`src/rtl/ecc_pkg.sv`:
```
// Shared definitions for the page ECC encoder/decoder pair: batch markers,
// encoder FSM states and the per-half-word check-code contribution.
package ecc_pkg;

    localparam logic [3:0] BATCH_IDLE = 4'd8;
    localparam logic [3:0] BATCH_LAST = 4'd7;

    typedef enum logic [0:0] {
        ST_IDLE = 1'b0,
        ST_ACC  = 1'b1
    } ecc_state_e;

    // Each set data bit d contributes (d+1) to the XOR, so a single flipped
    // bit shows up in the syndrome as its own position plus one.
    function automatic logic [7:0] ecc_contrib(input logic [2:0]  batch,
                                               input logic [15:0] data);
        logic [7:0] code;
        logic [7:0] pos;
        code = 8'd0;
        for (int b = 0; b < 16; b++) begin
            pos = {1'b0, batch, 4'(b)} + 8'd1;
            if (data[b]) begin
                code = code ^ pos;
            end else begin
                code = code;
            end
        end
        return code;
    endfunction

endpackage

```
`src/rtl/ecc_encoder.sv`:
```
// Write-side page ECC generator: forwards eight half-words with one cycle of
// latency and emits the page check code alongside the last one.
// Optional build macro: ECC_ERR_INJECT_EN adds single-bit error injection.
module ecc_encoder
    import ecc_pkg::*;
#(
    parameter int PAGE_AW = 11
) (
    input  logic               clk,
    input  logic               rst_n,
    input  logic [3:0]         in_batch,
    input  logic [15:0]        in_data,
    input  logic [PAGE_AW-1:0] in_page,
`ifdef ECC_ERR_INJECT_EN
    input  logic               inj_en,
    input  logic [6:0]         inj_pos,
`endif
    output logic [3:0]         out_batch,
    output logic [15:0]        out_data,
    output logic [PAGE_AW-1:0] out_page,
    output logic [7:0]         ecc_code,
    output logic               ecc_valid,
    output logic               seq_err
);

    ecc_state_e         state_q, state_d;
    logic [2:0]         exp_q, exp_d;
    logic [7:0]         acc_q, acc_d;
    logic [3:0]         out_batch_q, out_batch_d;
    logic [15:0]        out_data_q, out_data_d;
    logic [PAGE_AW-1:0] out_page_q, out_page_d;
    logic [7:0]         ecc_code_q, ecc_code_d;
    logic               ecc_valid_q, ecc_valid_d;
    logic               seq_err_q, seq_err_d;

    logic [3:0]         batch_s;
    logic [7:0]         contrib_s;
    logic [15:0]        flip_s;
    logic               start_s;
    logic               take_s;
    logic               err_s;

    // Out-of-range indices collapse to idle.
    assign batch_s   = (in_batch > BATCH_IDLE) ? BATCH_IDLE : in_batch;
    assign contrib_s = ecc_contrib(batch_s[2:0], in_data);

    // Sequence checker: classify the incoming index against the expected one.
    always_comb begin
        start_s = 1'b0;
        take_s  = 1'b0;
        err_s   = 1'b0;
        case (state_q)
            ST_IDLE: begin
                if (batch_s == 4'd0) begin
                    start_s = 1'b1;
                end else if (batch_s != BATCH_IDLE) begin
                    err_s = 1'b1;
                end else begin
                    start_s = 1'b0;
                end
            end
            ST_ACC: begin
                if (batch_s == BATCH_IDLE) begin
                    take_s = 1'b0;
                end else if (batch_s == 4'd0) begin
                    // A fresh batch 0 aborts the partial page but is kept.
                    start_s = 1'b1;
                    err_s   = 1'b1;
                end else if (batch_s == {1'b0, exp_q}) begin
                    take_s = 1'b1;
                end else begin
                    err_s = 1'b1;
                end
            end
            default: begin
                err_s = 1'b0;
            end
        endcase
    end

`ifdef ECC_ERR_INJECT_EN
    logic       inj_en_q;
    logic [6:0] inj_pos_q;
    logic       inj_en_s;
    logic [6:0] inj_pos_s;

    // Injection settings apply to the page whose batch 0 is arriving now.
    always_comb begin
        inj_en_s  = start_s ? inj_en  : inj_en_q;
        inj_pos_s = start_s ? inj_pos : inj_pos_q;
        if (inj_en_s && (inj_pos_s[6:4] == batch_s[2:0])) begin
            flip_s = 16'd1 << inj_pos_s[3:0];
        end else begin
            flip_s = 16'd0;
        end
    end

    // Injection settings register, captured with batch 0.
    always_ff @(posedge clk) begin
        if (!rst_n) begin
            inj_en_q  <= 1'b0;
            inj_pos_q <= 7'd0;
        end else if (start_s) begin
            inj_en_q  <= inj_en;
            inj_pos_q <= inj_pos;
        end else begin
            inj_en_q  <= inj_en_q;
            inj_pos_q <= inj_pos_q;
        end
    end
`else
    assign flip_s = 16'd0;
`endif

    // Next-state, accumulator and output staging.
    always_comb begin
        state_d     = state_q;
        exp_d       = exp_q;
        acc_d       = acc_q;
        out_batch_d = BATCH_IDLE;
        out_data_d  = out_data_q;
        out_page_d  = out_page_q;
        ecc_code_d  = ecc_code_q;
        ecc_valid_d = 1'b0;
        seq_err_d   = err_s;
        if (start_s) begin
            state_d     = ST_ACC;
            exp_d       = 3'd1;
            acc_d       = contrib_s;
            out_page_d  = in_page;
            out_batch_d = batch_s;
            out_data_d  = in_data ^ flip_s;
        end else if (take_s) begin
            out_batch_d = batch_s;
            out_data_d  = in_data ^ flip_s;
            acc_d       = acc_q ^ contrib_s;
            if (batch_s == BATCH_LAST) begin
                ecc_code_d  = acc_q ^ contrib_s;
                ecc_valid_d = 1'b1;
                state_d     = ST_IDLE;
            end else begin
                exp_d = exp_q + 3'd1;
            end
        end else if (err_s) begin
            state_d = ST_IDLE;
        end else begin
            state_d = state_q;
        end
    end

    // State and output registers.
    always_ff @(posedge clk) begin
        if (!rst_n) begin
            state_q     <= ST_IDLE;
            exp_q       <= 3'd0;
            acc_q       <= 8'd0;
            out_batch_q <= BATCH_IDLE;
            out_data_q  <= 16'd0;
            out_page_q  <= '0;
            ecc_code_q  <= 8'd0;
            ecc_valid_q <= 1'b0;
            seq_err_q   <= 1'b0;
        end else begin
            state_q     <= state_d;
            exp_q       <= exp_d;
            acc_q       <= acc_d;
            out_batch_q <= out_batch_d;
            out_data_q  <= out_data_d;
            out_page_q  <= out_page_d;
            ecc_code_q  <= ecc_code_d;
            ecc_valid_q <= ecc_valid_d;
            seq_err_q   <= seq_err_d;
        end
    end

    assign out_batch = out_batch_q;
    assign out_data  = out_data_q;
    assign out_page  = out_page_q;
    assign ecc_code  = ecc_code_q;
    assign ecc_valid = ecc_valid_q;
    assign seq_err   = seq_err_q;

endmodule

```
`config.mk`:
```
export PLATFORM = ihp-sg13g2
export DESIGN_NAME = ecc_encoder
export DESIGN_NICKNAME = d
export VERILOG_FILES = /design/src/rtl/ecc_pkg.sv /design/src/rtl/ecc_encoder.sv
export SDC_FILE = /design/constraint.sdc
export NUM_CORES = 1
export LEC_CHECK = 0
export ABC_CLOCK_PERIOD_IN_PS = 1900
export CAP_MARGIN = 20
export CORE_ASPECT_RATIO = 1.25
export CORE_MARGIN = 35
export CORE_UTILIZATION = 62
export CTS_CLUSTER_DIAMETER = 100
export DETAILED_ROUTE_END_ITERATION = 10
export DONT_BUFFER_PORTS = 1
export PLACE_DENSITY = 0.81
export SLEW_MARGIN = 15
export SYNTH_ARGS = -nofsm -noshare
export SYNTH_HDL_FRONTEND = slang
export SYNTH_SLANG_ARGS = --single-unit
```
`constraint.sdc`:
```
create_clock -name clk -period 1.9 [get_ports clk]
set_input_delay 0.57 -clock clk [delete_from_list [all_inputs] [get_ports clk]]
set_output_delay 0.57 -clock clk [all_outputs]
set_load 0.05 [all_outputs]
```
After elaboration in Yosys (flattened, before gate mapping)
Cells that the tools add are included.

Register bits after elaboration: 53. Bits of input ports: 33. Logic and storage cells: 108.

Add/subtract/negate cells: 17. Order comparisons: 1. Equality and inequality tests: 6. Multiplexer cells: 44. Bitwise operators: 21. Reduce and logical (&&, ||, !) cells: 9.

Operators with widths (number): $mux W8 (18); $add A7 B1 Y8 const B (16); $xor A8 B8 Y8 (16); $mux W16 (2); $mux W1 (19); $mux W4 (3); $reduce_and A2 Y1 (3); $not A1 Y1 (5); $eq A4 B3 Y1 (1); $eq A4 B3 Y1 const B (1); $eq A4 B4 Y1 const B (1); $gt A4 B4 Y1 const B (1); $logic_not A4 Y1 (1); $ne A4 B4 Y1 const B (1); $pmux W1 S2 (2); $add A3 B1 Y3 const B (1); $ne A3 B2 Y1 const B (1); $reduce_and A3 Y1 (1); $reduce_bool A3 Y1 (1); $reduce_or A3 Y1 (1); $ne A2 B2 Y1 const B (1); $reduce_bool A2 Y1 (1); $reduce_or A2 Y1 (1).

Longest topological paths before layout
Gate-level depths: netlist (run 1).

Word-level depth: 37. Mapped depth: 10. Mapped depth without buffers: 7.

Worst setup path after synthesis (run 1)
Ideal clock, no wire load.

Kind: input to register. Start point: input port in_data[2]. End point: register ecc_code_q[6] (netlist: ecc_code[6]). Setup time: 0.127 ns. Data arrival time: 1.571 ns. Required time: 1.773 ns. Setup slack: 0.201 ns. Stages: 7. Path buffers: 0. Path through: xnor2_1 xnor2_1 xor2_1 xnor2_1 mux2_2 and4_1 nor3_2.

Word-level cells in the longest chain between the ends: 28.

Ends and longest elaborated chain: start, declared (line ecc_encoder.sv:12) `input logic [15:0] in_data,`; $mux W8 (*) (line ecc_pkg.sv:22) `if (data[b]) begin`; $xor A8 B8 Y8 (line ecc_pkg.sv:23) `code = code ^ pos;`; $mux W8 (*) (line ecc_pkg.sv:22); $xor A8 B8 Y8 (line ecc_pkg.sv:23); $mux W8 (*) (line ecc_pkg.sv:22); $xor A8 B8 Y8 (line ecc_pkg.sv:23); $mux W8 (*) (line ecc_pkg.sv:22); $xor A8 B8 Y8 (line ecc_pkg.sv:23); (+12 left out); $mux W8 (*) (line ecc_pkg.sv:22); $xor A8 B8 Y8 (line ecc_pkg.sv:23); $mux W8 (*) (line ecc_pkg.sv:22); $xor A8 B8 Y8 (line ecc_pkg.sv:23); $mux W8 (*) (line ecc_pkg.sv:22); $xor A8 B8 Y8 (line ecc_pkg.sv:23); $mux W8 (*) (line ecc_pkg.sv:22); $xor A8 B8 Y8 (*) (line ecc_encoder.sv:138) `ecc_code_d = acc_q ^ contrib_s;`; end signal, assigned (line ecc_encoder.sv:170) `ecc_code_q <= ecc_code_d;`; end, declared (line ecc_encoder.sv:32) `logic [7:0] ecc_code_q, ecc_code_d;`.

Every way passes the cells marked *; elsewhere a longest branch is shown, timed or not. A chain may end at the register's enable or synchronous reset.

Worst setup path after layout (run 1)
Start point: input port in_data[9]. End point: register ecc_code_q[6] (netlist: ecc_code[6]).

Word-level cells in the longest chain between the ends: 14.

Ends and longest elaborated chain (line): $mux W8 (*) (ecc_pkg.sv:22); $xor A8 B8 Y8 (ecc_pkg.sv:23); $mux W8 (*) (ecc_pkg.sv:22); $xor A8 B8 Y8 (ecc_pkg.sv:23); $mux W8 (*) (ecc_pkg.sv:22); $xor A8 B8 Y8 (ecc_pkg.sv:23); $mux W8 (*) (ecc_pkg.sv:22); $xor A8 B8 Y8 (ecc_pkg.sv:23); $mux W8 (*) (ecc_pkg.sv:22); $xor A8 B8 Y8 (ecc_pkg.sv:23); $mux W8 (*) (ecc_pkg.sv:22); $xor A8 B8 Y8 (ecc_pkg.sv:23); $mux W8 (*) (ecc_pkg.sv:22); $xor A8 B8 Y8 (*) (ecc_encoder.sv:138).

Marks and branches as above.

==> results.ini, run 1 <==
[floorplan]
nWellTaps=0
dieHeight_um=171.5
die-area_um2=25920
start_util_pct=64.06
rows=26
core_region_area_um2=7972
dieWidth_um=151.2
num_io_pins=74

[timing]
rsz0062_at_grt=false
drv_fanout=0
max_slew.worst_pin.slew_ps=302.4
timing.final.max_slew_violations=0
max_slew_margin_pct=87.94
hold_viol=0
fin_crit_ps=1626
setup_viol=0
fmax_mhz=615.1
finalCritPeriodShare_pct=85.56
skew_ps=6.446
tns_ps=0

[clocking]
clockBufferDepth=2
cts_hold_buffers=0
cts_buffers=9
clock_latency_ps=240
h-tree-depth=3
cts_resized=0
cts_tree=done
postCtsSetupBuffers=0
cts-root-buf=buf_4
numClockSinks=53
path_clk_slew_ps=50

[global_routing]
grt_pass1_vias=2151
grt_start_max_net_pins=12
grt.overflow.total=0
track_usage_pct=5.415
grt_first_pass_wirelength_mm=15.20
antenna_found_initial=0

[critical_path]
path_depth=7
timing.rr.start=exp_q[1]$_SDFFE_PP0P_
endpoint_kind=register
r2r_cells=8
cp_max_fo=5
crit_path_start_kind=input port
required_ps=2010
crit_slowest_cell=mux2_2
slowest_delay_ps=260
worstPathArrival_ps=1730
path_buf_inv=0
path_class=in -> reg
path_common_cell=xnor2_1
crit_start=in_data[9]
cp_top_family=XOR/XNOR gates
path_cells=xnor2_1 -> xnor2_1 -> xor2_1 -> xnor2_1 -> mux2_2 -> and4_1 -> nor3_2

[route]
drt_iter0_drc=166
vias=2178
antenna_left=0
wl_per_cell_um=26.20
viasPerCell=5.599
drc=0
firstDrtPassIters=4
wl_mm=10.19

[final_layout]
fin_nets=421
fillers=397
num_antenna_cells=0
drive_above_1_share_pct=3.856
area_growth_pct=10.34

[placement]
place_congestion=0.5285
portBuffers=0
dp_hpwl_mm=8.473

[power_and_ir_drop]
p_leak_nw=161.6
power_density_nw_per_um2=389.7
irDropWorstVdd_mv=4.050
fin_total_pwr_w=0.002196

[synthesis]
avgSynthCellArea_um2=15.96
syn-cell-area_um2=5108
ys.warnings.count=1
synth_seq_area_share_pct=50.84
netlist-cell-type-count=30
syn_inst=320
synth-main-ff-cell=dfrbpq_1
ys_ff_latch=53

[hold_path]
hold_path_depth=2
min_from=exp_q[2]$_SDFFE_PP0P_
min_path_type=reg -> reg

[job]
drv_cap=0

[outcome]
status=completed

[cell type report]
class | count | area [µm²] | area share (%)
repair buffers | 22 | 159.7 | 2.833
clock buffers | 9 | 130.6 | 2.318
clock inverters | 3 | 16.33 | 0.2898
inverters | 9 | 48.99 | 0.8693
multi-input cells | 240 | 2299 | 40.79
flip-flops and latches | 53 | 2596 | 46.07
tie cells | 53 | 384.7 | 6.825
[cells in the final DEF (no fill, tap or decap), types with 2 or more instances in the layout]
| cell type | instances |
|---|---|
| a21o_1 | 5 |
| a21oi_1 | 49 |
| and4_1 | 2 |
| buf_1 | 22 |
| buf_4 | 9 |
| dfrbpq_1 | 53 |
| inv_1 | 12 |
| mux2_2 | 3 |
| nand2_1 | 76 |
| nand2b_1 | 4 |
| nand3_1 | 10 |
| nand4_1 | 3 |
| nor2_1 | 22 |
| nor2b_1 | 2 |
| nor3_1 | 8 |
| nor3_2 | 2 |
| o21ai_1 | 11 |
| tiehi | 53 |
| xnor2_1 | 25 |
| xor2_1 | 10 |
[metal layers]
| metal | GRT usage (%) | wire (µm) | up-vias |
|---|---|---|---|
| Metal3 | 8.136 | 4403 | 45 |
| Metal2 | 14.14 | 5559 | 948 |
| Metal4 | 0 | 227 | 0 |
| Metal1 | - | - | 1185 |
| Metal5 | 0 | 0 | - |
[registers in the layout (all words and copies together) (netlist names)]
| signal | flops |
|---|---|
| ecc_valid | 1 |
| out_batch | 4 |
| acc_q | 8 |
| out_data | 16 |
| out_page | 11 |
| exp_q | 3 |
| state_q | 1 |
| seq_err | 1 |
| ecc_code | 8 |
[where the power goes]
| group | switching, W | internal, W |
|---|---|---|
| Clock | 0.000240 | 0.000180 |
| Combinational | 0.000129 | 0.0000950 |
| Sequential | 0.0000298 | 0.00152 |
| Total | 0.000399 | 0.00180 |
[through the flow]
stage               instances  hold slack [ps]  worst slack (ps)  utilization (%)  instance area (µm²)
global route              389            336.6             192.8            70.69                 5636
detailed placement        377            290.9             25.81            68.84                 5489
CTS                       389            303.9             276.1            70.69                 5636
global placement          377            284.0             94.54            68.84                 5489
finish                    389            300.0             274.4            70.69                 5636
floorplan                 372            271.4             201.4                -                 5485
[cell families after synthesis]
logic type / after synthesis / synth area share, %
other: 1 / 0.1421
flip-flops: 53 / 50.84
multiplexers: 4 / 1.528
AO/OA/AOI/OAI: 67 / 12.40
AND/OR/NAND/NOR: 134 / 21.14
buffers and inverters: 26 / 4.014
XOR/XNOR: 35 / 9.947
[Yosys cell counts (all sizes together) (3+ instances only)]
cell type | instances | share of area, %
buf | 17 | 3.1
nor2 | 22 | 3.1
a21oi | 50 | 9.0
mux2 | 4 | 1.5
xnor2 | 25 | 7.1
nand4 | 3 | 0.64
inv | 9 | 0.96
xor2 | 10 | 2.8
nand2b | 4 | 0.71
o21ai | 11 | 2.0
nor3 | 10 | 2.1
nand3 | 10 | 1.8
a21o | 5 | 1.2
nand2 | 76 | 11
dfrbpq | 53 | 51
[final timing paths]
kind / end / slack, ps
worst max-delay path: ecc_code[6]$_SDFFE_PN0P_ / 270
worst min-delay path: exp_q[2]$_SDFFE_PP0P_ / 300
worst max register to register: out_data[0]$_SDFFE_PN0P_ / 500
worst min register to register: exp_q[2]$_SDFFE_PP0P_ / 300
[tightest hold or removal path: stages (launching register included)]
cell and delay (ps):
dfrbpq_1 190, a21oi_1 50, nor2_1 30
Note: power is estimated with default switching activity, not from simulation.
==> run 2: changes to the inputs <==
--- a/config.mk
+++ b/config.mk
@@ -13,7 +13,7 @@
 export CTS_CLUSTER_DIAMETER = 100
 export DETAILED_ROUTE_END_ITERATION = 10
 export DONT_BUFFER_PORTS = 1
-export PLACE_DENSITY = 0.81
+export PLACE_DENSITY = 0.87
 export SLEW_MARGIN = 15
 export SYNTH_ARGS = -nofsm -noshare
 export SYNTH_HDL_FRONTEND = slang
==> results.ini, run 2 (synthesized netlist as in run 1, its figures left out) <==
[power_and_ir_drop]
swShare_pct=18.26
p_clk_share_pct=19.1
p_comb_share_pct=10.3
p_leak_nw=167.4
p_sw_w=0.0004015
p_int_w=0.001797
irDropWorstVdd_mv=4.494
p_seq_share_pct=70.6
power_density_nw_per_um2=390.9

[critical_path]
worstPathArrival_ps=1790
path_class=in -> reg
crit_slowest_cell=xnor2_1
slowest_delay_ps=270
crit_path_start_kind=input port
endpoint_kind=register
required_ps=2010
path_cells=xor2_1 -> xnor2_1 -> xnor2_1 -> xnor2_1 -> mux2_2 -> and4_1 -> nor3_2
path_common_cell=xnor2_1
cp_max_fo=5

[route]
metal2Wirelength_mm=5.785
viasPerCell=5.778
vias=2236
drc=0
wl_metal3_mm=4.356
antenna_left=0
wl_metal4_um=375
wl_per_cell_um=27.18
wl_mm=10.52
firstDrtPassIters=4
drt_iter0_drc=149

[clocking]
cts_tree=done
cts_hold_buffers=0
clockBufferDepth=2
path_clk_slew_ps=50
cts-root-buf=buf_4
cts_buffers=9
clock_latency_ps=240
numClockSinks=53
cts_resized=0
h-tree-depth=3
postCtsSetupBuffers=0

[timing]
hold_viol=0
max_slew.worst_pin.slew_ps=304.9
fin_crit_ps=1675
timing.final.max_slew_violations=0
setup_viol=0
finalCritPeriodShare_pct=88.13
fmax_mhz=597.2
fin_ws_ps=225.5
max_slew_margin_pct=87.84
drv_fanout=0
rsz0062_at_grt=false
skew_ps=8.757

[global_routing]
grt.overflow.total=0
grt_first_pass_wirelength_mm=15.83
antenna_found_initial=0
grt_start_max_net_pins=12
track_usage_pct=5.702
grt_pass1_vias=2218

[placement]
portBuffers=0
pre_cts_slack_ps=-4.088
dp_hpwl_mm=8.728
place_congestion=0.5346

[final_layout]
num_antenna_cells=0
drive_above_1_share_pct=4.393
fin_nets=419
mostFrequentLayoutCells=nand2_1 (76), dfrbpq_1 (53), tiehi (53), a21oi_1 (49), xnor2_1 (25)
area_growth_pct=10.12
largest_reg_flops=16
final_common_cell=nand2_1
final_util_pct=70.55

[floorplan]
nWellTaps=0
dieHeight_um=171.5
num_io_pins=74
start_util_pct=64.06
core_region_area_um2=7972
die-area_um2=25920
dieWidth_um=151.2
rows=26

[outcome]
status=completed

[hold_path]
min_path_type=reg -> reg

[job]
drv_cap=0

[run 2: cell count changes in the layout (fill, tap and decap cells not counted)]
cell / change
buf_1: -4
buf_2: +2
[run 2: layout make-up]
cell class / count / area [µm²]
clock inverter: 3 / 16.33
clock buffer: 9 / 130.6
tie: 53 / 384.7
timing repair buffer: 20 / 148.8
sequential: 53 / 2596
fill: 390 / 2348
inverter: 9 / 48.99
multi-input combinational: 240 / 2299
[run 2: per-layer routing]
| layer | GRT usage, % | part of all wire [%] | vias up |
|---|---|---|---|
| Metal4 | 0 | 3.6 | 0 |
| Metal3 | 8.274 | 41 | 61 |
| Metal2 | 15.25 | 55 | 992 |
| Metal5 | 0 | 0 | - |
| Metal1 | - | - | 1183 |
[run 2: stage by stage]
stage               power [W]  instances  TNS [ps]  cell area [µm²]  hold WS [ps]
floorplan            0.001760        372         0             5485         271.4
global placement     0.001790        375         0             5478         287.5
detailed placement   0.001797        375    -4.088             5478         309.6
CTS                  0.002209        387         0             5625         323.2
global route         0.002273        387         0             5625         334.8
finish               0.002199        387         0             5625         318.6
[run 2: final timing paths]
check	from	to	slack, ps	depth (start not counted)
worst max-delay path	in_data[14]	ecc_code[6]$_SDFFE_PN0P_	230	7
worst min-delay path	exp_q[2]$_SDFFE_PP0P_	exp_q[2]$_SDFFE_PP0P_	320	2
worst min register to register	exp_q[2]$_SDFFE_PP0P_	exp_q[2]$_SDFFE_PP0P_	320	2
worst max register to register	exp_q[1]$_SDFFE_PP0P_	out_data[0]$_SDFFE_PN0P_	400	8
[run 2: worst max-delay path: cells and delay by family]
family,cells,cell delay (ps)
xor gates and xnor gates,4,760
muxes,1,260
and+or+nand+nor,2,190
[run 2: power groups by stage]
| stage | clock network [W] | registers [W] | logic [W] |
|---|---|---|---|
| detailed placement | 0 | 0.00158 | 0.000221 |
| CTS | 0.000434 | 0.00155 | 0.000222 |
| finish | 0.000420 | 0.00155 | 0.000225 |
| floorplan | 0 | 0.00157 | 0.000189 |
| global placement | 0 | 0.00158 | 0.000215 |
| global route | 0.000473 | 0.00155 | 0.000248 |
==> run 3: changes to the inputs <==
--- a/config.mk
+++ b/config.mk
@@ -9,11 +9,11 @@
 export CAP_MARGIN = 20
 export CORE_ASPECT_RATIO = 1.25
 export CORE_MARGIN = 35
-export CORE_UTILIZATION = 62
+export CORE_UTILIZATION = 35
 export CTS_CLUSTER_DIAMETER = 100
 export DETAILED_ROUTE_END_ITERATION = 10
 export DONT_BUFFER_PORTS = 1
-export PLACE_DENSITY = 0.87
+export PLACE_DENSITY = 0.56
 export SLEW_MARGIN = 15
 export SYNTH_ARGS = -nofsm -noshare
 export SYNTH_HDL_FRONTEND = slang
==> results.ini, run 3 (synthesized netlist as in run 1, its figures left out) <==
[outcome]
status=completed

[final_layout]
drive_above_1_share_pct=4.859
final_common_cell=nand2_1
fin_nets=423
num_antenna_cells=0
final_cells=391
mostFrequentLayoutCells=nand2_1 (76), dfrbpq_1 (53), tiehi (53), a21oi_1 (49), xnor2_1 (25)
area_growth_pct=10.76
stdcell_area_um2=5657
largest_reg_flops=16
final_util_pct=40.76

[global_routing]
track_usage_pct=4.288
grt_first_pass_wirelength_mm=16.82
grt.overflow.total=0
grt_start_max_net_pins=12
grt_pass1_vias=2181
antenna_found_initial=0

[floorplan]
die-area_um2=36510
core_region_area_um2=13880
dieWidth_um=178.0
dieHeight_um=205.1
nWellTaps=0
start_util_pct=36.80
num_io_pins=74
rows=34

[clocking]
numClockSinks=53
cts_buffers=9
cts_hold_buffers=0
path_clk_slew_ps=50
cts_resized=0
postCtsSetupBuffers=0
h-tree-depth=3
cts-root-buf=buf_4
clock_latency_ps=240
clockBufferDepth=2
cts_tree=done

[route]
drt_iter0_drc=90
vias=2182
drc=0
antenna_left=0
wl_mm=11.38
wl_per_cell_um=29.09
firstDrtPassIters=4
viasPerCell=5.581

[timing]
fin_crit_ps=1551
timing.final.max_slew_violations=0
tns_ps=0
max_slew_margin_pct=87.50
drv_fanout=0
fmax_mhz=644.6
rsz0062_at_grt=false
setup_viol=0
finalCritPeriodShare_pct=81.65
hold_viol=0
skew_ps=5.210
max_slew.worst_pin.slew_ps=313.4

[critical_path]
required_ps=2020
worstPathArrival_ps=1670
endpoint_kind=register
path_class=in -> reg
crit_path_start_kind=input port
cp_max_fo=5

[placement]
dp_hpwl_mm=9.297
portBuffers=0
placed_cells=379
placed_area_um2=5510
place_congestion=0.5244

[power_and_ir_drop]
irDropWorstVdd_mv=4.055
p_leak_nw=523.6
power_density_nw_per_um2=392.3

[job]
drv_cap=0

[hold_path]
min_path_type=reg -> reg

-- run 3: cell types whose count changed in the layout (fill, tap and decap cells not counted), sizes merged --
cell,delta
buf,+4
-- run 3: worst paths after layout --
path              cells past startpoint  slack [ps]                         to                  start
setup / recovery                      8         350   ecc_code[5]$_SDFFE_PN0P_             in_data[9]
hold reg to reg                       2         310      exp_q[2]$_SDFFE_PP0P_  exp_q[2]$_SDFFE_PP0P_
setup reg to reg                      8         480  out_data[11]$_SDFFE_PN0P_  exp_q[1]$_SDFFE_PP0P_
hold / removal                        2         310      exp_q[2]$_SDFFE_PP0P_  exp_q[2]$_SDFFE_PP0P_
-- run 3: final cells by class --
class / count / area [µm²]
inverters: 9 / 48.99
repair buffers: 24 / 181.4
flip-flops and latches: 53 / 2596
fillers: 897 / 8223
tie cells: 53 / 384.7
multi-input cells: 240 / 2299
clock inverters: 3 / 16.33
clock buffers: 9 / 130.6
-- run 3: power breakdown --
part           internal (W)  total [W]  switching, W
clock              0.000180   0.000431      0.000250
combinational      0.000103   0.000236      0.000133
sequential          0.00152    0.00155     0.0000305
-- run 3: stage by stage --
stage / power, W / hold WS [ps] / setup slack [ps]
after floorplan: 0.001760 / 271.4 / 201.4
after global placement: 0.001808 / 284.9 / 132.4
after detailed placement: 0.001810 / 298.6 / 105.5
after CTS: 0.002244 / 313.8 / 364.8
after global routing: 0.002318 / 339.5 / 282.7
final: 0.002219 / 308.7 / 348.7
-- run 3: routing by layer --
layer | global-route usage [%] | vias up | wire, µm
Metal2 | 11.24 | 959 | 6465
Metal1 | - | 1196 | -
Metal3 | 6.395 | 27 | 4798
Metal4 | 0 | 0 | 112
Metal5 | 0 | - | 0
-- run 3: critical path, stage by stage --
cell and delay [ps]:
xnor2_1 140, xnor2_1 170, xor2_1 150, xnor2_1 110, buf_2 130, mux2_2 210
and4_1 110, nor3_2 80
